**config.mk**
```make
export PLATFORM = ihp-sg13g2
export DESIGN_NAME = sid_reg_if
export DESIGN_NICKNAME = d
export VERILOG_FILES = /design/src/rtl/sid_reg_pkg.sv /design/src/rtl/sid_wr_sync.sv /design/src/rtl/sid_reg_if.sv
export SDC_FILE = /design/constraint.sdc
export NUM_CORES = 1
export LEC_CHECK = 0
export BUFFER_PORTS_ARGS = -buffer_cell sg13g2_buf_2
export CAP_MARGIN = 25
export CORE_ASPECT_RATIO = 0.8
export CORE_MARGIN = 25
export CORE_UTILIZATION = 31
export CTS_BUF_LIST = sg13g2_buf_4 sg13g2_buf_8
export DETAILED_ROUTE_END_ITERATION = 12
export GPL_TIMING_DRIVEN = 0
export PLACE_DENSITY = 0.56
export SLEW_MARGIN = 20
export SYNTH_ARGS = -nofsm -noshare
export SYNTH_HDL_FRONTEND = slang
export SYNTH_HIERARCHICAL = 1
export SYNTH_SLANG_ARGS = --single-unit
```
**constraint.sdc**
```tcl
create_clock -name clk -period 1.1 [get_ports clk]
set_input_delay 0.055 -clock clk [delete_from_list [all_inputs] [get_ports clk]]
set_output_delay 0.055 -clock clk [all_outputs]
set_load 0.05 [all_outputs]
```
**src/rtl/sid_reg_pkg.sv**
```systemverilog
// Shared types and constants for the SID host register interface.
// The address map, ctrl bit positions and voice bank layout live here.
package sid_reg_pkg;

  localparam int DEF_NUM_VOICES = 3;
  localparam int FREQ_W         = 16;
  localparam int PW_W           = 12;
  localparam int VOICE_W        = 2;
  localparam int ADDR_W         = 3;

  localparam logic [ADDR_W-1:0] ADDR_FREQ_LO = 3'd0;
  localparam logic [ADDR_W-1:0] ADDR_FREQ_HI = 3'd1;
  localparam logic [ADDR_W-1:0] ADDR_PW_LO   = 3'd2;
  localparam logic [ADDR_W-1:0] ADDR_PW_HI   = 3'd3;
  localparam logic [ADDR_W-1:0] ADDR_ATK_DEC = 3'd4;
  localparam logic [ADDR_W-1:0] ADDR_SUS_REL = 3'd5;
  localparam logic [ADDR_W-1:0] ADDR_CTRL    = 3'd6;

  localparam int CTRL_GATE  = 0;
  localparam int CTRL_SYNC  = 1;
  localparam int CTRL_RING  = 2;
  localparam int CTRL_TEST  = 3;
  localparam int CTRL_TRI   = 4;
  localparam int CTRL_SAW   = 5;
  localparam int CTRL_PULSE = 6;
  localparam int CTRL_NOISE = 7;

  // Payload of one host access as captured from the pads.
  typedef struct packed {
    logic [VOICE_W-1:0] voice;
    logic [ADDR_W-1:0]  addr;
    logic [7:0]         data;
  } host_req_t;

  typedef struct packed {
    logic [FREQ_W-1:0] freq;
    logic [PW_W-1:0]   pw;
    logic [7:0]        atk_dec;
    logic [7:0]        sus_rel;
    logic [7:0]        ctrl;
  } voice_regs_t;

endpackage

```
**src/rtl/sid_wr_sync.sv**
```systemverilog
// Pad capture stage: registers ui_in/uio_in every clk and emits a one-cycle write strobe
// on the sampled we rising edge (read strobe only with SID_READBACK_EN); no backpressure.
module sid_wr_sync
  import sid_reg_pkg::*;
(
  input  logic       clk,
  input  logic       rst_n,
  input  logic       ena,
  input  logic [7:0] ui_in,
  input  logic [7:0] uio_in,
  output host_req_t  req,
  output logic       wr_stb
`ifdef SID_READBACK_EN
  ,
  output logic       rd_stb
`endif
);

  logic s1_we;
  logic s2_we;

  // Edge tracking runs even with ena low, so a strobe already high when ena rises never commits.
  always_ff @(posedge clk or negedge rst_n) begin
    if (!rst_n) begin
      s1_we <= 1'b0;
      s2_we <= 1'b0;
      req   <= '0;
    end else begin
      s1_we     <= ui_in[7];
      s2_we     <= s1_we;
      req.voice <= ui_in[4:3];
      req.addr  <= ui_in[2:0];
      req.data  <= uio_in;
    end
  end

  assign wr_stb = s1_we & ~s2_we & ena;

`ifdef SID_READBACK_EN
  logic s1_rd;

  always_ff @(posedge clk or negedge rst_n) begin
    if (!rst_n) begin
      s1_rd <= 1'b0;
    end else begin
      s1_rd <= ui_in[6];
    end
  end

  // A combined rd+we access is treated purely as a write.
  assign rd_stb = s1_rd & ~s1_we & ena;
`endif

endmodule

```
**src/rtl/sid_reg_if.sv**
```systemverilog
// SID host register responder: per-voice banks, gate edge pulses and optional readback (SID_READBACK_EN).
// Writes land 2 clk after we is sampled high, reads 2 clk after rd; the host is never stalled.
module sid_reg_if
  import sid_reg_pkg::*;
#(
  parameter int NUM_VOICES = DEF_NUM_VOICES
) (
  input  logic                         clk,
  input  logic                         rst_n,
  input  logic                         ena,
  input  logic [7:0]                   ui_in,
  input  logic [7:0]                   uio_in,
  output logic [7:0]                   uio_out,
  output logic [7:0]                   uio_oe,
  output logic [NUM_VOICES*FREQ_W-1:0] freq_o,
  output logic [NUM_VOICES*PW_W-1:0]   pw_o,
  output logic [NUM_VOICES*8-1:0]      atk_dec_o,
  output logic [NUM_VOICES*8-1:0]      sus_rel_o,
  output logic [NUM_VOICES*8-1:0]      ctrl_o,
  output logic [NUM_VOICES-1:0]        gate_rise_o,
  output logic [NUM_VOICES-1:0]        gate_fall_o
);

  host_req_t   req;
  logic        wr_stb;
  voice_regs_t bank [NUM_VOICES];

`ifdef SID_READBACK_EN
  logic rd_stb;
`endif

  sid_wr_sync u_wr_sync (
    .clk    (clk),
    .rst_n  (rst_n),
    .ena    (ena),
    .ui_in  (ui_in),
    .uio_in (uio_in),
    .req    (req),
    .wr_stb (wr_stb)
`ifdef SID_READBACK_EN
    ,
    .rd_stb (rd_stb)
`endif
  );

  // Bytes commit independently; the voice core sees half-written freq/pw values by design.
  always_ff @(posedge clk or negedge rst_n) begin
    if (!rst_n) begin
      for (int v = 0; v < NUM_VOICES; v++) begin
        bank[v] <= '0;
      end
      gate_rise_o <= '0;
      gate_fall_o <= '0;
    end else begin
      gate_rise_o <= '0;
      gate_fall_o <= '0;
      for (int v = 0; v < NUM_VOICES; v++) begin
        if (wr_stb && (req.voice == VOICE_W'(v))) begin
          case (req.addr)
            ADDR_FREQ_LO: bank[v].freq[7:0]  <= req.data;
            ADDR_FREQ_HI: bank[v].freq[15:8] <= req.data;
            ADDR_PW_LO:   bank[v].pw[7:0]    <= req.data;
            ADDR_PW_HI:   bank[v].pw[11:8]   <= req.data[3:0];
            ADDR_ATK_DEC: bank[v].atk_dec    <= req.data;
            ADDR_SUS_REL: bank[v].sus_rel    <= req.data;
            ADDR_CTRL: begin
              bank[v].ctrl   <= req.data;
              gate_rise_o[v] <= req.data[CTRL_GATE] & ~bank[v].ctrl[CTRL_GATE];
              gate_fall_o[v] <= ~req.data[CTRL_GATE] & bank[v].ctrl[CTRL_GATE];
            end
            default: ;
          endcase
        end
      end
    end
  end

  for (genvar v = 0; v < NUM_VOICES; v++) begin : g_out
    assign freq_o[v*FREQ_W +: FREQ_W] = bank[v].freq;
    assign pw_o[v*PW_W +: PW_W]       = bank[v].pw;
    assign atk_dec_o[v*8 +: 8]        = bank[v].atk_dec;
    assign sus_rel_o[v*8 +: 8]        = bank[v].sus_rel;
    assign ctrl_o[v*8 +: 8]           = bank[v].ctrl;
  end

`ifdef SID_READBACK_EN
  logic [7:0] rd_dat;

  always_comb begin
    rd_dat = '0;
    for (int v = 0; v < NUM_VOICES; v++) begin
      if (req.voice == VOICE_W'(v)) begin
        case (req.addr)
          ADDR_FREQ_LO: rd_dat = bank[v].freq[7:0];
          ADDR_FREQ_HI: rd_dat = bank[v].freq[15:8];
          ADDR_PW_LO:   rd_dat = bank[v].pw[7:0];
          ADDR_PW_HI:   rd_dat = {4'h0, bank[v].pw[11:8]};
          ADDR_ATK_DEC: rd_dat = bank[v].atk_dec;
          ADDR_SUS_REL: rd_dat = bank[v].sus_rel;
          ADDR_CTRL:    rd_dat = bank[v].ctrl;
          default:      rd_dat = '0;
        endcase
      end
    end
  end

  always_ff @(posedge clk or negedge rst_n) begin
    if (!rst_n) begin
      uio_oe  <= '0;
      uio_out <= '0;
    end else begin
      uio_oe  <= {8{rd_stb}};
      uio_out <= rd_stb ? rd_dat : 8'h00;
    end
  end
`else
  assign uio_out = '0;
  assign uio_oe  = '0;
`endif

endmodule
```
==> results of run 1 <==
## worst max-delay path: stages, from the launching register on
cell and delay [ps]:
dfrbpq_1 170, inv_2 30, and3_2 160, nor2b_2 140, buf_8 100, buf_16 70
nand3_1 70, buf_4 110, buf_16 80, mux2_1 140
## per-layer routing
| layer | track usage [%] | share of wire, % | vias to the layer above | wire, um |
|---|---|---|---|---|
| Metal4 | 0 | 0.75 | 3 | 250 |
| Metal5 | 0 | 0.027 | - | 9 |
| Metal3 | 12.1 | 48 | 31 | 16000 |
| Metal2 | 15.6 | 51 | 2081 | 17100 |
| Metal1 | - | - | 2299 | - |
## flip-flops by register name, indices dropped and copies added (netlist names)
register / count
u_wr_sync/s2_we: 1
pw_o: 36
ctrl_o: 24
gate_rise_o: 3
atk_dec_o: 24
gate_fall_o: 3
u_wr_sync/s1_we: 1
sus_rel_o: 24
freq_o: 48
u_wr_sync/req: 13
## worst max-delay path by stage
| stage | endpoint | slack [ps] | cells past startpoint |
|---|---|---|---|
| 2_1_floorplan | sus_rel_o[10] | 20 | 7 |
| 3_3_place_gp | freq_o[9] | -1280 | 1 |
| 3_5_place_dp | ctrl_o[5] | -450 | 9 |
| 4_1_cts | pw_o[27] | -120 | 8 |
| 5_1_grt | ctrl_o[5] | -190 | 9 |
| 6_report | ctrl_o[5] | -100 | 9 |
## power by group
part	switching (uW)	internal [uW]
logic	1270	579
registers	169	9340
clock network	1930	3300
total	3360	13200
## timing repair
item	CTS	global route
hold buffers	14	0
resized for setup	56	7
endpoints found under the hold margin	14	0
pin swaps	10	4
setup buffers	17	1
setup endpoints to repair	170	184
## area by class of cell
cell class	instances	area share [%]
multi-input combinational	200	20.1
clock inverter	15	0.486
timing repair buffer	263	15.9
tie	16	0.691
inverter	3	0.108
clock buffer	49	6.88
sequential	177	51.6
buffer	56	4.21
## per-stage QoR
step / power, uW / utilization (%) / TNS (ps)
6_report: 16600 / 42.0 / -7160
5_1_grt: 17100 / 42.0 / -18490
3_5_place_dp: 11400 / 36.9 / -51200
4_1_cts: 16700 / 41.9 / -8810
3_3_place_gp: 11300 / 36.0 / -223220
2_1_floorplan: 10700 / - / 0
## logic make-up (layout without fill, tap and decap cells)
group         count (synthesis)  in the layout
flops                       177            177
mux                         156            156
buf+inv                      59            386
simple gates                 44             44
other cells                   1             16
## synth_stat cells (2+ instances only)
cell type  instances
nor3_1             5
nor2b_1            2
nand2b_1           5
nand4_1            2
buf_8              7
nor4_2             5
buf_4             14
dfrbpq_1         177
nor2b_2            3
buf_2              2
and4_1             2
mux2_1           156
nor2_1             3
nand3_1            8
and3_1             3
inv_1              2
buf_1             33
and2_1             2
==> impl_metrics.ini, run 1 <==
[run_status]
outcome = finished with violations
failed_checks = max-fanout violations, negative setup slack

[yosys]
yosysSeqAreaShare_pct = 68.5
synth_compound_area_share_pct = 0
yosys.area.top_type_share_pct = 68.5
yosys.area_share.simple_pct = 3.97
yosysTopAreaCell = dfrbpq_1
synth.ff_latch_count = 177
synth_area_sq_mm = 0.0127
yosys.area_share.xor_xnor_pct = 0
synth_comb_area_leader = multiplexers
muxShareOfSynthArea_pct = 22.4
synth_cell_types = 24
yosys_warnings = 4
synth.avg_cell_area_sq_um = 29.0
synth_ff_type = dfrbpq_1
netlist_top_cells_area = dfrbpq_1 69%, mux2_1 22%, buf_1 1.9%, buf_4 1.6%, buf_8 1.3%
synth_cells = 437

[global_route]
grt_pass1_vias = 5051
grt_max_degree = 17
grt_first_pass_wirelength_um = 46800
overflow = 0
grt_usage_pct = 6.84
antenna_found_initial = 0

[drt]
viasPerCell = 5.67
dr.pass1.iters = 4
num_vias = 4414
drt_wl_total_um = 33300
drt_iter0_drc = 125
ant_nets = 0
wl_per_cell_um = 42.8
drc = 0

[cts]
h-tree-depth = 5
cts_tree = built
path_clk_slew_ps = 30
clk_latency_ps = 310
clock-sinks = 177
root_buffer = buf_8
max-clock-path-buffers = 3
cts_buffers = 49

[finish]
seq_area_sq_mm = 0.00867
areaGrowthSynthToFinish_pct = 32.7
nets = 785
multi_input_area_sq_mm = 0.00337
fin_cells = 779
fillers = 2310
fin_area_sq_mm = 0.0168
final_cell_mix = 196 x buf_2, 176 x dfrbpq_1, 156 x mux2_1
n_antenna_cell = 0
final_common_cell = buf_2
drive_gt1_share_pct = 38.9

[placed_design]
placed_area_sq_mm = 0.0148
gp_congestion = 0.567
place_ws_ps = -448
dpl.hpwl_um = 26000
io_buffers = 178
dp.cells = 683

[timing]
hold_viol = 0
fanout_violations = 1
relSlewSlack_pct = 88.5
drv_slew = 0
setup_violations = 141
layout_setup_ws_ps = -101
max_freq_ghz = 0.833
rsz0062_at_grt = yes
max_slew.worst_pin.slew_ps = 289
fin_crit_sh_pct = 109
skew_ps = 9.27
whs_ps = 210
finalCriticalPeriod_ps = 1200

[pwr]
ir_drop_mv = 10.3
power_leakage_uw = 1.59
powerDensity_mw_per_mm2 = 987

[setup_path]
critical_path_class = register to register
setup.worst_path.start = u_wr_sync/s2_we
arrival_ps = 1380
cp.required_ps = 1280
cp-end-kind = register
reg2reg_slack_ps = -100
crit_fanout = 8
r2r_start = u_wr_sync/s2_we
r2r_end = ctrl_o[5]
r2r_cells = 9
critPathLaunchType = register

[worst_hold_path]
worstHoldStart = u_wr_sync/s1_we
hold_path_class = register to register
whs_endpoint = u_wr_sync/s2_we
worst_hold_path.num_cells = 0

[floorplan]
die-area_sq_mm = 0.0637
core-area_sq_mm = 0.0400
die_w_um = 276
start_util_pct = 31.6
die_h_um = 231
tapCellCount = 0
row_count = 47
ios = 197

[job]
drv_cap = 0
Note: power is estimated with default switching activity, not from simulation.
==> run 2, diff against run 1 <==
--- a/config.mk
+++ b/config.mk
@@ -9,11 +9,11 @@
 export CAP_MARGIN = 25
 export CORE_ASPECT_RATIO = 0.8
 export CORE_MARGIN = 25
-export CORE_UTILIZATION = 31
+export CORE_UTILIZATION = 49
 export CTS_BUF_LIST = sg13g2_buf_4 sg13g2_buf_8
 export DETAILED_ROUTE_END_ITERATION = 12
 export GPL_TIMING_DRIVEN = 0
-export PLACE_DENSITY = 0.56
+export PLACE_DENSITY = 0.82
 export SLEW_MARGIN = 20
 export SYNTH_ARGS = -nofsm -noshare
 export SYNTH_HDL_FRONTEND = slang
==> impl_metrics.ini, run 2 (same netlist as run 1, synthesis figures left out) <==
[floorplan]
die-area_sq_mm = 0.0445
core-area_sq_mm = 0.0250
start_util_pct = 50.5
ios = 197
die_w_um = 230
row_count = 37
tapCellCount = 0
die_h_um = 194

[setup_path]
r2r_end = sus_rel_o[8]
arrival_ps = 1400
critPathLaunchType = register
crit_end = sus_rel_o[8]
r2r_start = u_wr_sync/s2_we
cp-end-kind = register
critical_path_class = register to register
reg2reg_slack_ps = -110
cp.required_ps = 1280
setup.worst_path.start = u_wr_sync/s2_we
r2r_cells = 8
crit_fanout = 8

[drt]
drt_iter0_drc = 281
num_vias = 4538
viasPerCell = 5.83
ant_nets = 0
dr.pass1.iters = 4
wl_per_cell_um = 39.5
drc = 0
drt_wl_total_um = 30800

[cts]
clk_latency_ps = 310
root_buffer = buf_8
max-clock-path-buffers = 3
clock-sinks = 177
h-tree-depth = 5
path_clk_slew_ps = 30
cts_tree = built
cts_buffers = 49

[timing]
max_freq_ghz = 0.824
drv_slew = 0
hold_viol = 0
layout_setup_ws_ps = -114
skew_ps = 9.19
rsz0062_at_grt = yes
relSlewSlack_pct = 89.2
setup_violations = 129
max_slew.worst_pin.slew_ps = 270
fin_crit_sh_pct = 110
fanout_violations = 1
finalCriticalPeriod_ps = 1210

[finish]
fin_util_pct = 67.0
areaGrowthSynthToFinish_pct = 32.5
final_cell_mix = 191 x buf_2, 176 x dfrbpq_1, 156 x mux2_1
nets = 784
drive_gt1_share_pct = 38.2
largest_reg_flops = 48
n_antenna_cell = 0
final_common_cell = buf_2

[pwr]
total_power_uw = 16600
ir_drop_mv = 9.31
power_leakage_uw = 0.673
powerDensity_mw_per_mm2 = 987

[placed_design]
io_buffers = 178
gp_congestion = 0.566
dpl.hpwl_um = 23800

[job]
drv_cap = 0

[global_route]
grt_max_degree = 17
antenna_found_initial = 0
grt_usage_pct = 9.19
overflow = 0
grt_first_pass_wirelength_um = 43700
grt_pass1_vias = 4948

[worst_hold_path]
hold_path_class = register to register

[run_status]
outcome = finished with violations
failed_checks = max-fanout violations, negative setup slack
run 2: changes by cell type in the layout (fill, tap and decap cells not counted), sizes merged:
cell | previous run | this run
buf | 354 | 353
run 2: area by class of cell:
class                   instances  area (sq um)
flip-flops and latches        177          8670
fillers                      1065          8270
tie cells                      16           116
multi-input cells             200          3370
repair buffers                262          2660
clock inverters                15          81.6
plain buffers                  56           695
clock buffers                  49          1160
inverters                       3          18.1
run 2: through the flow:
stage | worst slack (ps) | hold WS, ps | std cells | TNS, ps | instance area [sq um]
final | -114 | 208 | 778 | -5860 | 16800
after global routing | -146 | 190 | 778 | -13300 | 16800
after CTS | -86.8 | 183 | 772 | -2310 | 16600
after detailed placement | -408 | 147 | 683 | -30430 | 14800
after global placement | -1180 | 146 | 630 | -202000 | 14400
after floorplan | 18.5 | 87.2 | 452 | 0 | 12800
run 2: how the worst min path moves through the flow:
stage                     from          endpoint  slack, ps  cells past startpoint
3_5_place_dp         uio_in[6]  u_wr_sync/req[6]        150                      1
5_1_grt              uio_in[5]  u_wr_sync/req[5]        190                      2
2_1_floorplan        uio_in[0]  u_wr_sync/req[0]         90                      0
3_3_place_gp         uio_in[0]  u_wr_sync/req[0]        150                      1
6_report       u_wr_sync/s1_we   u_wr_sync/s2_we        210                      0
4_1_cts              uio_in[6]  u_wr_sync/req[6]        180                      2
run 2: worst max-delay path, cell delays in order, from the launching register on:
cell and delay [ps]:
dfrbpq_1 170, inv_2 20, and3_2 150, nor2b_2 130
buf_8 100, buf_1 80, and4_1 170, buf_8 110
mux2_1 160
run 2: routing by layer:
metal   global-route usage, %  share of wire (%)  wire length, um
Metal5                      0                  0                0
Metal4                      0                1.2              370
Metal3                   15.3                 47            14500
Metal2                   22.1                 52            15900
run 2: power by group:
part | switching, uW | internal [uW] | total, uW
logic | 1270 | 583 | 1850
registers | 177 | 9340 | 9510
clock network | 1880 | 3300 | 5180
total | 3330 | 13200 | 16600
run 2: timing repair:
| item | in CTS | in global routing |
|---|---|---|
| setup buffers | 11 | 6 |
| setup endpoints to repair | 154 | 156 |
| gates resized for setup | 43 | 14 |
| pin swaps | 9 | 4 |
| hold buffers | 14 | 0 |
| endpoints found under the hold margin | 14 | 0 |
| cloned | 0 | 0 |
==> run 3, diff against run 2 <==
--- a/config.mk
+++ b/config.mk
@@ -5,15 +5,15 @@
 export SDC_FILE = /design/constraint.sdc
 export NUM_CORES = 1
 export LEC_CHECK = 0
-export BUFFER_PORTS_ARGS = -buffer_cell sg13g2_buf_2
 export CAP_MARGIN = 25
 export CORE_ASPECT_RATIO = 0.8
 export CORE_MARGIN = 25
-export CORE_UTILIZATION = 49
+export CORE_UTILIZATION = 50
 export CTS_BUF_LIST = sg13g2_buf_4 sg13g2_buf_8
 export DETAILED_ROUTE_END_ITERATION = 12
+export DONT_BUFFER_PORTS = 1
 export GPL_TIMING_DRIVEN = 0
-export PLACE_DENSITY = 0.82
+export PLACE_DENSITY = 0.74
 export SLEW_MARGIN = 20
 export SYNTH_ARGS = -nofsm -noshare
 export SYNTH_HDL_FRONTEND = slang
==> constraint.sdc (replaced) <==
create_clock -name clk -period 1.1 [get_ports clk]
set_input_delay 0.055 -clock clk [delete_from_list [all_inputs] [get_ports clk]]
set_output_delay 0.055 -clock clk [all_outputs]
set_load 0.01 [all_outputs]
==> impl_metrics.ini, run 3 (same netlist as run 1, synthesis figures left out) <==
[finish]
n_antenna_cell = 0
largest_reg_flops = 48
drive_gt1_share_pct = 20.7
nets = 575
fillers = 1110
fin_util_pct = 60.1
areaGrowthSynthToFinish_pct = 17.7
final_cell_mix = 175 x dfrbpq_1, 156 x mux2_1, 66 x buf_8
final_common_cell = dfrbpq_1
fin_area_sq_mm = 0.0149

[global_route]
antenna_found_initial = 0
grt_first_pass_wirelength_um = 39600
grt_max_degree = 178
overflow = 0
grt_pass1_vias = 4166
grt_usage_pct = 8.59

[setup_path]
critical_path_class = register to register
reg2reg_slack_ps = -150
crit_fanout = 8
crit_end = ctrl_o[14]
arrival_ps = 1430
critPathLaunchType = register
critical_path.max_stage_delay_ps = 180
crit_buf_inv = 4
slowest_stage = dfrbpq_1
r2r_end = ctrl_o[14]
cp_top_family = simple AND/OR/NAND/NOR gates
cp-end-kind = register
r2r_cells = 8
r2r_start = u_wr_sync/s2_we
setup.worst_path.start = u_wr_sync/s2_we
cp.required_ps = 1280
cp_num_cells = 8
crit_chain = inv_2 > and3_2 > nor2b_2 > buf_1 > and4_1 > buf_8 > buf_16 > mux2_1

[drt]
drt_iter0_drc = 271
viasPerCell = 6.80
num_vias = 3869
drc = 0
drt_wl_total_um = 28600
ant_nets = 0
wl_per_cell_um = 50.2
dr.pass1.iters = 4

[placed_design]
place_ws_ps = -416
placed_area_sq_mm = 0.0129
io_buffers = 0
dpl.hpwl_um = 20900
gp_congestion = 0.589

[cts]
clk_latency_ps = 310
clock-sinks = 177
cts_tree = built
root_buffer = buf_8
max-clock-path-buffers = 3
h-tree-depth = 5
cts_buffers = 49
path_clk_slew_ps = 30

[worst_hold_path]
hold_path_class = primary input to asynchronous set/reset pin

[timing]
max_freq_ghz = 0.803
whs_ps = -109
setup_violations = 120
drv_slew = 0
skew_ps = 7.96
layout_setup_ws_ps = -146
fanout_violations = 2
fin_crit_sh_pct = 113
max_slew.worst_pin.slew_ps = 334
relSlewSlack_pct = 86.7
hold_viol = 72
finalCriticalPeriod_ps = 1250
rsz0062_at_grt = yes

[floorplan]
tapCellCount = 0
die-area_sq_mm = 0.0438
start_util_pct = 51.1
die_h_um = 192
row_count = 37
core-area_sq_mm = 0.0248
die_w_um = 228
ios = 197

[run_status]
outcome = finished with violations
failed_checks = negative hold slack, max-fanout violations, negative setup slack

[pwr]
power_leakage_uw = 0.748
comb_power_share_pct = 3.4
pwr-share-seq_pct = 62.9
ir_drop_mv = 10.5
total_power_uw = 15400
p_sw_uw = 2480
p_sw_share_pct = 16.1
powerDensity_mw_per_mm2 = 1040
p_int_uw = 12900
pwr-share-clk_pct = 33.7

[job]
drv_cap = 0
-- run 3: final cells by class --
type	instances	area [sq um]	area share, %
clock buffer	49	1160	7.76
sequential	177	8670	58.2
tie	16	116	0.780
timing repair buffer	53	773	5.19
inverter	3	18.1	0.122
buffer	56	697	4.68
multi-input combinational	200	3380	22.7
clock inverter	15	81.6	0.548
-- run 3: repair_timing --
action                     CTS  global route
setup endpoints to repair  154           155
gates resized for setup     44            12
pin swaps                   11             4
cloned                       0             0
hold endpoints to repair    58            12
setup buffers               13             4
hold buffers                14             1
-- run 3: metrics by stage --
stage,cells,setup TNS (ps)
after global placement,452,-2550
after floorplan,452,0
after detailed placement,474,-24810
after global routing,569,-14700
final,569,-7640
after CTS,565,-6060
-- run 3: power groups by stage --
stage,sequential (uW),clock [uW],combinational (uW)
5_1_grt,9770,5530,573
3_5_place_dp,9800,0,454
6_report,9710,5200,527
4_1_cts,9740,5220,504
2_1_floorplan,9640,0,344
3_3_place_gp,9790,0,401
-- run 3: worst min path at each step --
| stage | start | end | slack (ps) | cells after the start |
|---|---|---|---|---|
| 6_report | rst_n | u_wr_sync/req[0] | -110 | 0 |
| 5_1_grt | rst_n | u_wr_sync/req[0] | -70 | 0 |
| 4_1_cts | rst_n | ctrl_o[9] | -90 | 0 |
| 3_5_place_dp | uio_in[0] | u_wr_sync/req[0] | 90 | 0 |
| 3_3_place_gp | uio_in[0] | u_wr_sync/req[0] | 90 | 0 |
| 2_1_floorplan | uio_in[0] | u_wr_sync/req[0] | 90 | 0 |
-- run 3: per-layer routing --
layer / wire length, um / track usage, %
Metal3: 13900 / 14.9
Metal4: 422 / 0.0912
Metal5: 0 / 0
Metal2: 14200 / 19.9
